## src/rtl/line_cmd_queue_if.sv

```systemverilog
// line_cmd_queue_if: host command port and drawer port of the line command queue.
interface line_cmd_queue_if #(parameter int WIDTH = 13);
    logic             cmd_valid;
    logic             cmd_ready;
    logic [WIDTH-1:0] cmd_x0, cmd_y0, cmd_x1, cmd_y1;
    logic [2:0]       cmd_rgb;
    logic             flush;
    logic             start;
    logic [WIDTH-1:0] x0, y0, x1, y1;
    logic             red_out, green_out, blue_out;
    logic             sys_finish;
    logic             busy;
    logic             empty;
    logic [15:0]      lines_done;
    logic             cmd_err;
    modport master (
        output cmd_valid, cmd_x0, cmd_y0, cmd_x1, cmd_y1, cmd_rgb, flush, sys_finish,
        input  cmd_ready, start, x0, y0, x1, y1, red_out, green_out, blue_out, busy, empty,
               lines_done, cmd_err
    );
    modport slave (
        input  cmd_valid, cmd_x0, cmd_y0, cmd_x1, cmd_y1, cmd_rgb, flush, sys_finish,
        output cmd_ready, start, x0, y0, x1, y1, red_out, green_out, blue_out, busy, empty,
               lines_done, cmd_err
    );
endinterface

```

## src/rtl/line_cmd_queue.sv

```systemverilog
// line_cmd_queue: FIFO of line commands issued one at a time to the drawer.
// Define LINE_CMD_CLIP_CHECK_EN to reject commands with endpoints outside XMAX x YMAX.
module line_cmd_queue #(
    parameter int WIDTH      = 13,
    parameter int DEPTH_LOG2 = 2,
    parameter int XMAX       = 320,
    parameter int YMAX       = 240
) (
    input logic clk,
    input logic reset,
    line_cmd_queue_if.slave bus
);
    localparam int DEPTH = 1 << DEPTH_LOG2;
    localparam int EW    = 4 * WIDTH + 3;
`ifdef LINE_CMD_CLIP_CHECK_EN
    localparam bit CLIP = 1'b1;
`else
    localparam bit CLIP = 1'b0;
`endif
    typedef enum logic [1:0] {IDLE, ISSUE, DRAW, RELEASE} state_t;
    state_t state, state_nx;
    logic [DEPTH_LOG2:0] wr_ptr, rd_ptr;
    logic [EW-1:0] mem [DEPTH];
    logic [EW-1:0] head;
    logic [15:0] count;
    logic full, accept, in_range, ok, push, pop, err_q;
    assign full = (wr_ptr ^ rd_ptr) == {1'b1, {DEPTH_LOG2{1'b0}}};
    assign in_range = bus.cmd_x0 < WIDTH'(XMAX) && bus.cmd_x1 < WIDTH'(XMAX) &&
                      bus.cmd_y0 < WIDTH'(YMAX) && bus.cmd_y1 < WIDTH'(YMAX);
    assign ok = !CLIP || in_range;
    assign accept = bus.cmd_valid && !full;
    // A flush discards any push landing in the same cycle.
    assign push = accept && ok && !bus.flush;
    assign pop = state == IDLE && !bus.empty && !bus.flush;
    assign bus.empty = wr_ptr == rd_ptr;
    assign bus.cmd_ready = !full;
    assign bus.lines_done = count;
    assign bus.cmd_err = err_q;
    assign {bus.red_out, bus.green_out, bus.blue_out, bus.x0, bus.y0, bus.x1, bus.y1} = head;
    always_comb begin
        state_nx = state == IDLE  ? (pop ? ISSUE : IDLE) :
                   state == ISSUE ? DRAW :
                   state == DRAW  ? (bus.sys_finish ? RELEASE : DRAW) :
                                    (bus.sys_finish ? RELEASE : IDLE);
        bus.start = state == ISSUE;
        bus.busy = state != IDLE;
    end
    always_ff @(posedge clk or negedge reset) begin
        if (!reset) begin
            state  <= IDLE;
            wr_ptr <= '0;
            rd_ptr <= '0;
            head   <= '0;
            count  <= '0;
            err_q  <= 1'b0;
        end else begin
            state <= state_nx;
            err_q <= accept && !ok;
            if (push) wr_ptr <= wr_ptr + 1'b1;
            if (bus.flush) rd_ptr <= wr_ptr;
            else if (pop) rd_ptr <= rd_ptr + 1'b1;
            if (pop) head <= mem[rd_ptr[DEPTH_LOG2-1:0]];
            if (state == DRAW && bus.sys_finish && count != 16'hFFFF) count <= count + 1'b1;
        end
    end
    always_ff @(posedge clk) begin
        if (push) mem[wr_ptr[DEPTH_LOG2-1:0]] <= {bus.cmd_rgb, bus.cmd_x0, bus.cmd_y0, bus.cmd_x1, bus.cmd_y1};
    end
endmodule

```

## src/flat_wrapper.sv

```systemverilog
// flat-port wrapper written by rule: the top's interface ports become plain ports
module line_cmd_queue_flat 
#(
    parameter int WIDTH      = 13,
    parameter int DEPTH_LOG2 = 2,
    parameter int XMAX       = 320,
    parameter int YMAX       = 240
)
  (clk, reset, bus_cmd_valid, bus_cmd_x0, bus_cmd_y0, bus_cmd_x1, bus_cmd_y1, bus_cmd_rgb, bus_flush, bus_sys_finish, bus_cmd_ready, bus_start, bus_x0, bus_y0, bus_x1, bus_y1, bus_red_out, bus_green_out, bus_blue_out, bus_busy, bus_empty, bus_lines_done, bus_cmd_err);
  line_cmd_queue_if #(.WIDTH(WIDTH)) bus_i ();
  input logic clk;
  input logic reset;
  input wire logic [$bits(bus_i.cmd_valid)-1:0] bus_cmd_valid;
  input wire logic [$bits(bus_i.cmd_x0)-1:0] bus_cmd_x0;
  input wire logic [$bits(bus_i.cmd_y0)-1:0] bus_cmd_y0;
  input wire logic [$bits(bus_i.cmd_x1)-1:0] bus_cmd_x1;
  input wire logic [$bits(bus_i.cmd_y1)-1:0] bus_cmd_y1;
  input wire logic [$bits(bus_i.cmd_rgb)-1:0] bus_cmd_rgb;
  input wire logic [$bits(bus_i.flush)-1:0] bus_flush;
  input wire logic [$bits(bus_i.sys_finish)-1:0] bus_sys_finish;
  output wire logic [$bits(bus_i.cmd_ready)-1:0] bus_cmd_ready;
  output wire logic [$bits(bus_i.start)-1:0] bus_start;
  output wire logic [$bits(bus_i.x0)-1:0] bus_x0;
  output wire logic [$bits(bus_i.y0)-1:0] bus_y0;
  output wire logic [$bits(bus_i.x1)-1:0] bus_x1;
  output wire logic [$bits(bus_i.y1)-1:0] bus_y1;
  output wire logic [$bits(bus_i.red_out)-1:0] bus_red_out;
  output wire logic [$bits(bus_i.green_out)-1:0] bus_green_out;
  output wire logic [$bits(bus_i.blue_out)-1:0] bus_blue_out;
  output wire logic [$bits(bus_i.busy)-1:0] bus_busy;
  output wire logic [$bits(bus_i.empty)-1:0] bus_empty;
  output wire logic [$bits(bus_i.lines_done)-1:0] bus_lines_done;
  output wire logic [$bits(bus_i.cmd_err)-1:0] bus_cmd_err;
  assign bus_i.cmd_valid = bus_cmd_valid;
  assign bus_i.cmd_x0 = bus_cmd_x0;
  assign bus_i.cmd_y0 = bus_cmd_y0;
  assign bus_i.cmd_x1 = bus_cmd_x1;
  assign bus_i.cmd_y1 = bus_cmd_y1;
  assign bus_i.cmd_rgb = bus_cmd_rgb;
  assign bus_i.flush = bus_flush;
  assign bus_i.sys_finish = bus_sys_finish;
  assign bus_cmd_ready = bus_i.cmd_ready;
  assign bus_start = bus_i.start;
  assign bus_x0 = bus_i.x0;
  assign bus_y0 = bus_i.y0;
  assign bus_x1 = bus_i.x1;
  assign bus_y1 = bus_i.y1;
  assign bus_red_out = bus_i.red_out;
  assign bus_green_out = bus_i.green_out;
  assign bus_blue_out = bus_i.blue_out;
  assign bus_busy = bus_i.busy;
  assign bus_empty = bus_i.empty;
  assign bus_lines_done = bus_i.lines_done;
  assign bus_cmd_err = bus_i.cmd_err;
  line_cmd_queue #(.WIDTH(WIDTH), .DEPTH_LOG2(DEPTH_LOG2), .XMAX(XMAX), .YMAX(YMAX)) u_core (.clk(clk), .reset(reset), .bus(bus_i));
endmodule
```

## config.mk

```make
export PLATFORM = asap7
export DESIGN_NAME = line_cmd_queue_flat
export DESIGN_NICKNAME = d
export VERILOG_FILES = /design/src/rtl/line_cmd_queue_if.sv /design/src/rtl/line_cmd_queue.sv /design/src/flat_wrapper.sv
export SDC_FILE = /design/constraint.sdc
export NUM_CORES = 1
export LEC_CHECK = 0
export BUFFER_PORTS_ARGS = -buffer_cell BUFx2_ASAP7_75t_R
export CAP_MARGIN = 15
export CORE_ASPECT_RATIO = 1.75
export CORE_MARGIN = 2.5
export CORE_UTILIZATION = 35
export CORNER = TC
export DETAILED_ROUTE_END_ITERATION = 16
export PLACE_DENSITY_LB_ADDON = 0.2
export SYNTH_ARGS = -nofsm -noshare
export SYNTH_HDL_FRONTEND = slang
export SYNTH_SLANG_ARGS = --single-unit
export TNS_END_PERCENT = 20
```

## constraint.sdc

```tcl
# times in ps, capacitances in fF
create_clock -name clk -period 267 [get_ports clk]
set_clock_uncertainty 10 [all_clocks]
set_input_delay 13.35 -clock clk [delete_from_list [all_inputs] [get_ports clk]]
set_output_delay 13.35 -clock clk [all_outputs]
set_load 5 [all_outputs]
```

==> results of run 1 <==
[layout make-up]
cell class | count | area (sq um) | share of cell area
multi-input combinational | 856 | 94.3 | 0.358
sequential | 299 | 94.1 | 0.357
timing repair buffer | 516 | 49.3 | 0.187
inverter | 189 | 8.37 | 0.0318
tap | 236 | 6.88 | 0.0261
clock buffer | 22 | 6.15 | 0.0234
tie | 80 | 3.50 | 0.0133
clock inverter | 7 | 0.831 | 0.00316
[flip-flops by register name, summed over array words and instances (netlist names)]
signal,cells
u_core.state,2
u_core.wr_ptr,3
u_core.mem,220
u_core.bus.lines_done,16
u_core.head,55
u_core.rd_ptr,3
[per-stage QoR]
stage               setup WS (ps)  hold slack [ps]  power [W]  utilization
floorplan                   -2.62            -17.8    0.00586            -
global placement            -19.3             27.9    0.00658        0.393
detailed placement          -20.8             27.0    0.00662        0.393
CTS                         -29.1             1.08    0.00785        0.448
global route                -35.1             3.49    0.00811        0.450
finish                      -28.1             1.74    0.00782        0.450
[power by group]
part / switching [W] / internal [W] / total [W] / leakage [nW]
Clock: 0.000484 / 0.000501 / 0.000984 / 10.3
Combinational: 0.00203 / 0.00180 / 0.00384 / 145
Sequential: 0.000480 / 0.00252 / 0.00300 / 65.5
[synthesized netlist by cell type]
cell type,instances,area share
XNOR2x1,1,0.00084
AND3x1,7,0.0029
XOR2x2,1,0.00077
AO21x1,57,0.024
BUFx5,1,0.00056
BUFx12f,5,0.0063
NOR2x1,13,0.0055
DFFHQNx1,220,0.31
DFFASRHQNx1,79,0.14
BUFx6f,10,0.0070
OAI22x1,165,0.12
AND5x1,4,0.0022
AND4x1,6,0.0029
INVx2,1,0.00028
OA21x2,55,0.027
TIELOx1,1,0.00021
BUFx4f,3,0.0017
OA211x2,110,0.062
AOI21x1,60,0.034
AO31x2,3,0.0034
BUFx3,21,0.0088
NAND3x1,1,0.00077
NAND2x1,276,0.12
INVx1,188,0.040
OR2x2,2,0.00084
OR3x1,4,0.0017
AND2x2,8,0.0034
OR4x1,63,0.031
TIEHIx1,1,0.00021
BUFx2,90,0.032
OAI21x1,3,0.0017
NAND3x2,1,0.0014
XNOR2x2,16,0.012
[cells by family after synthesis]
| family | Yosys count | share of synthesized area |
|---|---|---|
| other cells | 2 | 0.000421 |
| xor+xnor | 18 | 0.0140 |
| simple gates | 385 | 0.169 |
| flops | 299 | 0.453 |
| compound gates | 453 | 0.267 |
| buf+inv | 319 | 0.0959 |
[per-layer routing]
metal | share of wire | vias to the layer above | wire length [um]
M1 | - | 5892 | -
M7 | 0 | - | 0
M3 | 0.54 | 602 | 2990
M4 | 0.059 | 97 | 326
M2 | 0.37 | 8641 | 2060
M6 | 0 | 0 | 0
M5 | 0.026 | 0 | 146
[how the worst max path moves through the flow]
stage	to	slack, ps	cells past startpoint
2_1_floorplan	u_core.mem[0][14]$_DFFE_PP_	-3	6
3_3_place_gp	u_core.mem[2][48]$_DFFE_PP_	-19	5
3_5_place_dp	u_core.mem[2][48]$_DFFE_PP_	-21	5
4_1_cts	bus_empty	-29	4
5_1_grt	u_core.mem[2][6]$_DFFE_PP_	-35	7
6_report	u_core.mem[1][32]$_DFFE_PP_	-28	7
[repair_timing]
action | in CTS | in global routing
cloned | 12 | 2
setup endpoints to repair | 242 | 289
setup buffers | 19 | 4
hold buffers | 234 | 0
pin swaps | 121 | 49
hold endpoints to repair | 301 | 0
gates resized for setup | 97 | 18
[worst max-delay path, delay by kind of cell, from the launching register on]
kind            cells  cell delay (ps)
xor+xnor            1               46
flops               1               64
buf+inv             3               68
compound gates      1               22
simple gates        2               55
==> metrics.md, run 1 <==
| Metric | Value |
|---|---|
| Status | `complete, but fails checks` |
| Violated checks | `setup timing` |
| Avg Inst Size Synth | `0.141 sq um` |
| Clock root cell | `BUFx8` |
| Initial DRT Pass Iterations | `4` |
| Grt M4 use | `0.0132` |
| Hold Vio Cnt, Final | `0` |
| Die Y | `roughly 37 um` |
| Max-cap violation count | `0` |
| Core box area | `roughly 580 sq um` |
| Synth warnings | `1` |
| Routed len/inst | `2.51 um` |
| Grt ovf | `0` |
| Global-route wire length before repair | `8.24 mm` |
| Clock sink count | `299` |
| Minimum clock period after layout | `between 200 and 300 ps` |
| Post-Layout Inst Area | `263 sq um` |
| CTS H-tree lvls | `1` |
| Share of layout cells above drive strength 1 | `0.384` |
| Total number of vias | `roughly 15000` |
| Cell Area, Placed | `230 sq um` |
| Commonest non-fill, non-tap cell in the layout | `BUFx2` |
| Reg2Reg Depth | `7` |
| Final setup fails | `261` |
| CP required | `336 ps` |
| N_diodes | `0` |
| M3 usage | `0.170` |
| CP max stage delay | `~64 ps` |
| Measured slew at the worst slew-check pin | `173 ps` |
| All-Layer GR Usage | `0.0737` |
| Worst vdd ir | `8.28 mV` |
| Setup ws final | `-28.1 ps` |
| Initial core utilization | `0.355` |
| I/O Pins | `136` |
| Most frequent cells in the layout | `BUFx2, NAND2x1, DFFHQNx1` |
| Seq cells post-synth | `299` |
| Clock Path Buffers | `3` |
| Fmax | `3390 MHz` |
| CTS buffer count | `17` |
| # rows | `118` |
| M2 Use GR | `0.154` |
| Horiz. Die Dim | `23.4 um` |
| LEAKAGE | `221 nW` |
| Cell variety after synth | `33` |
| Slowest cell on the critical path | `DFFASRHQNx1` |
| Placed Cells | `1907` |
| CTS tree | `done` |
| Vias in the first global route | `14300` |
| Period utilisation layout | `1.11` |
| Largest net degree at the start of global routing | `49` |
| Critical path endpoint category | `flip-flop` |
| Setup TNS | `-4472 ps` |
| Final-report max-slew violation count | `0` |
| Syn Std Cell Area | `208 sq um` |
| RSZ-0062 raised after global routing | `true` |
| Filler instances | `2984` |
| Arr. time, crit path | `364 ps` |
| DP HPWL | `between 3 and 4 mm` |
| Max_slew headroom | `0.459` |
| Worst Hold Class | `input pin to async pin` |
| Final WL | `5.53 mm` |
| I/O Buffers | `134` |
| CP max FO | `21` |
| Die ar. | `around 870 sq um` |
| Critical Path Source Type | `flip-flop` |
| Clock latency on the worst-skew pair | `87 ps` |
| Critical Path Source | `u_core.rd_ptr[0]$_DFFE_PN0P_` |
| Clock slew at reported path FFs | `between 15 and 20 ps` |
| RD Place Congestion | `0.545` |
| Area Growth Syn to Fin | `26.9%` |
| Global routing's busiest layer | `M3` |
| RR Endpoint | `u_core.mem[1][32]$_DFFE_PP_` |
| Pwr dens | `slightly below 30000 mW/mm^2` |
| Origin of the critical flop-to-flop path | `u_core.rd_ptr[0]$_DFFE_PN0P_` |
| Via/cell ratio | `6.91` |
| Non-Filler Instances | `2205` |
| Drc violations | `0` |
| Reg-to-reg setup timing slack | `-28 ps` |
| WS Path Type | `flip-flop to flip-flop` |
| Seq/Total Area, Yosys | `0.453` |
| Syn Inst Count | `1476` |
| Nets | `~2000` |
| DR iter-0 viols | `288` |
| ANT nets after route | `0` |
| Critical-path cell list | `XNOR2x2, NAND3x2, BUFx6f, BUFx3, AND3x4, BUFx12f, OAI22x1` |
Power figures use the tool's default switching activity.
==> run 2, diff against run 1 <==
- clock period: 267 -> 300 ps (I/O delays scaled with it)
==> run 2 against run 1 <==
Effect of this change:
- the run still ends with setup timing unresolved
- die area stayed put
- final cell count is 2.6% lower
- register-to-register slack better by 19 ps
- critical endpoint is now u_core.head[47]$_DFFE_PN0P_
==> metrics.md, run 2 (synthesis gave the netlist of run 1 again) <==
| Metric | Value |
|---|---|
| Arr. time, crit path | `379 ps (was 364 ps)` |
| Die ar. | `871 sq um (unchanged)` |
| Commonest non-fill, non-tap cell in the layout | `BUFx2 (unchanged)` |
| Violated checks | `setup timing (unchanged)` |
| DP HPWL | `3.37 mm (was 3.56 mm)` |
| Grt ovf | `0 (unchanged)` |
| Setup ws final | `-9.29 ps (was -28.1 ps)` |
| Final setup fails | `60 (was 261)` |
| Worst Hold Class | `input pin to flip-flop (was input pin to async pin)` |
| Final-report max-slew violation count | `0 (unchanged)` |
| Measured slew at the worst slew-check pin | `187 ps (was 173 ps)` |
| Global-route wire length before repair | `8.22 mm (was 8.24 mm)` |
| Setup WS pre-CTS | `-9.02 ps (was -20.8 ps)` |
| WS Path Type | `flip-flop to flip-flop (unchanged)` |
| Minimum clock period after layout | `309 ps (was 295 ps)` |
| Max_slew headroom | `0.416 (was 0.459)` |
| Final total power | `0.00679 W (was 0.00782 W)` |
| Core box area | `585 sq um (unchanged)` |
| CP required | `370 ps (was 336 ps)` |
| Die Y | `37.2 um (unchanged)` |
| Clock sink count | `299 (unchanged)` |
| I/O Buffers | `134 (unchanged)` |
| Reg2Reg Depth | `5 (was 7)` |
| Initial DRT Pass Iterations | `5 (was 4)` |
| Clock slew at reported path FFs | `20 ps (was 19 ps)` |
| Period utilisation layout | `1.03 (was 1.11)` |
| Hold path depth | `5` |
| CTS buffer count | `17 (unchanged)` |
| Via/cell ratio | `7.06 (was 6.91)` |
| Nets | `1961 (was 2019)` |
| Largest net degree at the start of global routing | `69 (was 49)` |
| Share of layout cells above drive strength 1 | `0.359 (was 0.384)` |
| Fmax | `3230 MHz (was 3390 MHz)` |
| Total number of vias | `15200 (about the same)` |
| RSZ-0062 raised after global routing | `true (unchanged)` |
| Pwr dens | `26900 mW/mm^2 (was 29700 mW/mm^2)` |
| CTS H-tree lvls | `1 (unchanged)` |
| Initial core utilization | `0.355 (unchanged)` |
| CP max FO | `62 (was 21)` |
| Hold WS | `0.878 ps (was 1.74 ps)` |
| Critical path endpoint category | `flip-flop (unchanged)` |
| Final WL | `5.47 mm (was 5.53 mm)` |
| RD Place Congestion | `0.530 (was 0.545)` |
| ANT nets after route | `0 (unchanged)` |
| Max reg flops | `220 (unchanged)` |
| Worst vdd ir | `10.3 mV (was 8.28 mV)` |
| Status | `complete, but fails checks (unchanged)` |
| Max-cap violation count | `0 (unchanged)` |
| Clock Path Buffers | `3 (unchanged)` |
| Non-Filler Instances | `2147 (was 2205)` |
| LEAKAGE | `198 nW (was 221 nW)` |
| Routed len/inst | `2.55 um (was 2.51 um)` |
| Critical Path Source Type | `flip-flop (unchanged)` |
| Hold Vio Cnt, Final | `0 (unchanged)` |
| N_diodes | `0 (unchanged)` |
| Placed Cells | `1867 (was 1907)` |
| Horiz. Die Dim | `23.4 um (unchanged)` |
| DR iter-0 viols | `358 (was 288)` |
| Most frequent cells in the layout | `BUFx2, NAND2x1, DFFHQNx1 (unchanged)` |
| Area Growth Syn to Fin | `21.6% (was 26.9%)` |
| Vias in the first global route | `14000 (was 14300)` |
| CTS tree | `done (unchanged)` |
| Drc violations | `0 (unchanged)` |
| All-Layer GR Usage | `0.0733 (was 0.0737)` |
| Clock latency on the worst-skew pair | `88 ps (was 87 ps)` |
| Clock root cell | `BUFx8 (unchanged)` |
| I/O Pins | `136 (unchanged)` |
| # rows | `118 (unchanged)` |
[run 2: cell count changes in the layout (fill, tap and decap cells not counted), moves of 2 or more]
cell / previous run / this run
BUFx4f: 5 / 3
BUFx2: 364 / 368
INVx3: 4 / 2
AND3x1: 4 / 6
NOR2x1: 11 / 13
BUFx10: 6 / 12
INVx2: 4 / 1
NOR2x2: 2 / 0
BUFx6f: 43 / 25
AND3x4: 2 / 0
INVx1: 184 / 188
BUFx3: 66 / 45
BUFx12f: 33 / 5
[run 2: per-stage QoR]
step	area [sq um]	TNS [ps]	utilization
floorplan	211	0	-
detailed placement	225	-104	0.384
global route	252	-863	0.432
CTS	250	-12.3	0.428
global placement	225	-48.9	0.384
finish	252	-119	0.432
[run 2: repair_timing]
action | CTS | global route
setup endpoints to repair | 28 | 258
hold endpoints to repair | 306 | 0
setup buffers | 5 | 10
pin swaps | 2 | 6
hold buffers | 233 | 0
gates cloned | 1 | 2
gates resized for setup | 28 | 27
[run 2: per-layer routing]
metal	GRT usage	routed length, um	vias to the layer above
M7	0	0	-
M6	0	0	0
M5	0.0123	109	0
M4	0.0146	367	94
M3	0.165	2910	588
M2	0.159	2080	8704
M1	-	-	5776
[run 2: final timing paths]
check,start,endpoint,slack [ps]
min reg2reg,u_core.mem[2][53]$_DFFE_PP_,u_core.mem[2][53]$_DFFE_PP_,41
max reg2reg,u_core.rd_ptr[1]$_DFFE_PN0P_,u_core.head[47]$_DFFE_PN0P_,-9
max in group asynchronous,reset,u_core.head[33]$_DFFE_PN0P_,155
min in group asynchronous,reset,u_core.head[9]$_DFFE_PN0P_,14
min,bus_cmd_x1[3],u_core.mem[3][16]$_DFFE_PP_,0.9
max,u_core.rd_ptr[1]$_DFFE_PN0P_,u_core.head[47]$_DFFE_PN0P_,-9
[run 2: final cells by class]
cell class                      instances  area [sq um]
Clock inverter                          5         0.554
Timing Repair Buffer                  458          39.1
Tie cell                               80          3.50
Sequential cell                       299          94.1
Multi-Input combinational cell        856          93.6
Tap cell                              236          6.88
Clock buffer                           24          6.43
Fill cell                            3007           333
Inverter                              189          8.31
[run 2: power breakdown]
part           switching, W  internal, W  total (W)
combinational       0.00178      0.00144    0.00323
clock              0.000433     0.000463   0.000897
sequential         0.000419      0.00225    0.00266
[run 2: critical path: stages (launching register included)]
cell	delay [ps]
DFFASRHQNx1	69
BUFx3	34
BUFx10	33
OA211x2	59
OR4x1	38
OA21x2	19
==> run 3, diff against run 2 <==
- SKIP_CTS_REPAIR_TIMING: default -> 1
==> run 3 against run 2 <==
Effect of this change:
- the run still ends with setup timing unresolved
- power rose by 0.50%
- core utilization rose by 0.22 points
- flip-flop and latch count did not move
- maximum frequency fell by 1.1%
- largest power group unchanged
==> metrics.md, run 3 (synthesis gave the netlist of run 1 again) <==
| Metric | Value |
|---|---|
| Buf/Inv on CP | `2 (unchanged)` |
| DP HPWL | `3.37 mm (unchanged)` |
| Minimum clock period after layout | `313 ps (was 309 ps)` |
| Worst Hold Class | `input pin to flip-flop (unchanged)` |
| Clock latency on the worst-skew pair | `88 ps (about the same)` |
| Violated checks | `setup timing (unchanged)` |
| DR iter-0 viols | `336 (was 358)` |
| RD Place Congestion | `0.530 (unchanged)` |
| CTS H-tree lvls | `1 (unchanged)` |
| Worst vdd ir | `8.16 mV (was 10.3 mV)` |
| Arr. time, crit path | `288 ps (was 379 ps)` |
| DRT M2 WL | `2.06 mm (was 2.08 mm)` |
| Clock sink count | `299 (unchanged)` |
| Global-route wire length before repair | `7.83 mm (was 8.22 mm)` |
| M4 Wirelength | `395 um (was 367 um)` |
| Die ar. | `871 sq um (unchanged)` |
| Nets | `1969 (was 1961)` |
| Layout Utilization | `0.434 (was 0.432)` |
| CTS buffer count | `17 (unchanged)` |
| CP max stage delay | `64 ps (was 69 ps)` |
| Grt ovf | `0 (unchanged)` |
| Drc violations | `0 (unchanged)` |
| Routed len/inst | `2.54 um (was 2.55 um)` |
| Largest net degree at the start of global routing | `69 (unchanged)` |
| LEAKAGE | `201 nW (was 198 nW)` |
| Most frequent cells in the layout | `BUFx2, NAND2x1, DFFHQNx1 (unchanged)` |
| Period utilisation layout | `1.04 (was 1.03)` |
| Initial core utilization | `0.355 (unchanged)` |
| Initial DRT Pass Iterations | `4 (was 5)` |
| CP max FO | `7 (was 62)` |
| Setup ws final | `-12.6 ps (was -9.29 ps)` |
| Hold Vio Cnt, Final | `0 (unchanged)` |
| ANT nets after route | `0 (unchanged)` |
| Final setup fails | `60 (unchanged)` |
| Status | `complete, but fails checks (unchanged)` |
| Die Y | `37.2 um (unchanged)` |
| Horiz. Die Dim | `23.4 um (unchanged)` |
| Share of layout cells above drive strength 1 | `0.363 (was 0.359)` |
| CTS tree | `done (unchanged)` |
| Final-report max-slew violation count | `0 (unchanged)` |
| Non-Filler Instances | `2155 (was 2147)` |
| I/O Pins | `136 (unchanged)` |
| All-Layer GR Usage | `0.0707 (was 0.0733)` |
| CP required | `275 ps (was 370 ps)` |
| Placed Cells | `1867 (unchanged)` |
| Fmax | `3200 MHz (was 3230 MHz)` |
| Clock Path Buffers | `3 (unchanged)` |
| Pwr dens | `26900 mW/mm^2 (about the same)` |
| RSZ-0062 raised after global routing | `true (unchanged)` |
| WS Path Type | `flip-flop to output port (was flip-flop to flip-flop)` |
| Via/cell ratio | `7.06 (about the same)` |
| CP Depth | `4 (was 5)` |
| Critical-path cell list | `XNOR2x2, NAND3x2, BUFx16f, BUFx12f (was BUFx3, BUFx10, OA211x2, OR4x1, OA21x2)` |
| Crit-path leading delay family | `flip-flops (was compound AO/OA/AOI/OAI gates)` |
| Storage cell area | `94.1 sq um (unchanged)` |
| Hold path depth | `6 (was 5)` |
| N_diodes | `0 (unchanged)` |
| M3 routed WL | `2.91 mm (about the same)` |
| Critical path endpoint category | `output port (was flip-flop)` |
| Commonest non-fill, non-tap cell in the layout | `BUFx2 (unchanged)` |
| Max reg flops | `220 (unchanged)` |
| Clock root cell | `BUFx8 (unchanged)` |
| Final WL | `5.47 mm (about the same)` |
| # rows | `118 (unchanged)` |
| Critical Path Source Type | `flip-flop (unchanged)` |
| Max-cap violation count | `0 (unchanged)` |
| Multi-input combinational cell area | `93.7 sq um (was 93.6 sq um)` |
| Final total power | `0.00682 W (was 0.00679 W)` |
| Core box area | `585 sq um (unchanged)` |
| Total number of vias | `15200 (about the same)` |
| Area Growth Syn to Fin | `22.2% (was 21.6%)` |
| I/O Buffers | `134 (unchanged)` |
| Measured slew at the worst slew-check pin | `186 ps (was 187 ps)` |
| Reg2Reg Depth | `6 (was 5)` |
| Filler instances | `3003 (was 3007)` |
| Vias in the first global route | `12900 (was 14000)` |
| Slowest cell on the critical path | `DFFASRHQNx1 (unchanged)` |
| Max_slew headroom | `0.419 (was 0.416)` |
| Clock slew at reported path FFs | `19 ps (was 20 ps)` |
run 3: per-layer routing:
layer / vias to the layer above / track usage / share of wire
M1: 5792 / - / -
M4: 90 / 0.0206 / 0.072
M2: 8718 / 0.151 / 0.38
M7: - / 0 / 0
M3: 620 / 0.154 / 0.53
M5: 0 / 0.0151 / 0.020
M6: 0 / 0 / 0
run 3: metrics by stage:
stage                     setup TNS (ps)  hold slack (ps)  setup WS, ps  cell area (sq um)
final                               -164            0.267         -12.6                254
after global routing                -646            0.345         -20.3                254
after CTS                           -255            -76.2         -78.7                232
after detailed placement            -104             21.8         -9.02                225
after global placement             -48.9             23.0         -5.66                225
after floorplan                        0            -16.2          15.2                211
run 3: path summary, 6_finish.rpt:
check,start,endpoint,slack [ps]
setup reg to reg,u_core.wr_ptr[1]$_DFFE_PN0P_,u_core.mem[0][2]$_DFFE_PP_,-6
hold reg to reg,u_core.mem[2][22]$_DFFE_PP_,u_core.mem[2][22]$_DFFE_PP_,41
hold / removal,bus_flush,u_core.rd_ptr[2]$_DFFE_PN0P_,0.3
min in group asynchronous,reset,u_core.head[9]$_DFFE_PN0P_,12
setup / recovery,u_core.rd_ptr[0]$_DFFE_PN0P_,bus_cmd_ready,-13
max in group asynchronous,reset,u_core.head[38]$_DFFE_PN0P_,156
run 3: area by class of cell:
cell class              count  area share
multi-input cells         856       0.370
clock inverters             5     0.00218
well taps                 236      0.0271
repair buffers            466       0.158
flip-flops and latches    299       0.371
tie cells                  80      0.0138
inverters                 189      0.0328
clock buffers              24      0.0253
run 3: worst register-to-register path, stage by stage (launching register included):
cell and delay, ps:
DFFASRHQNx1 69, XNOR2x1 36, NAND3x2 36, BUFx6f 29, AND4x2 52, BUFx12 39, OAI22x1 24
run 3: power breakdown:
| group | switching [W] | internal (W) | total (W) | leakage [nW] |
|---|---|---|---|---|
| Combinational | 0.00179 | 0.00147 | 0.00326 | 125 |
| Sequential | 0.000418 | 0.00224 | 0.00266 | 65.5 |
| Clock | 0.000433 | 0.000463 | 0.000896 | 10.7 |
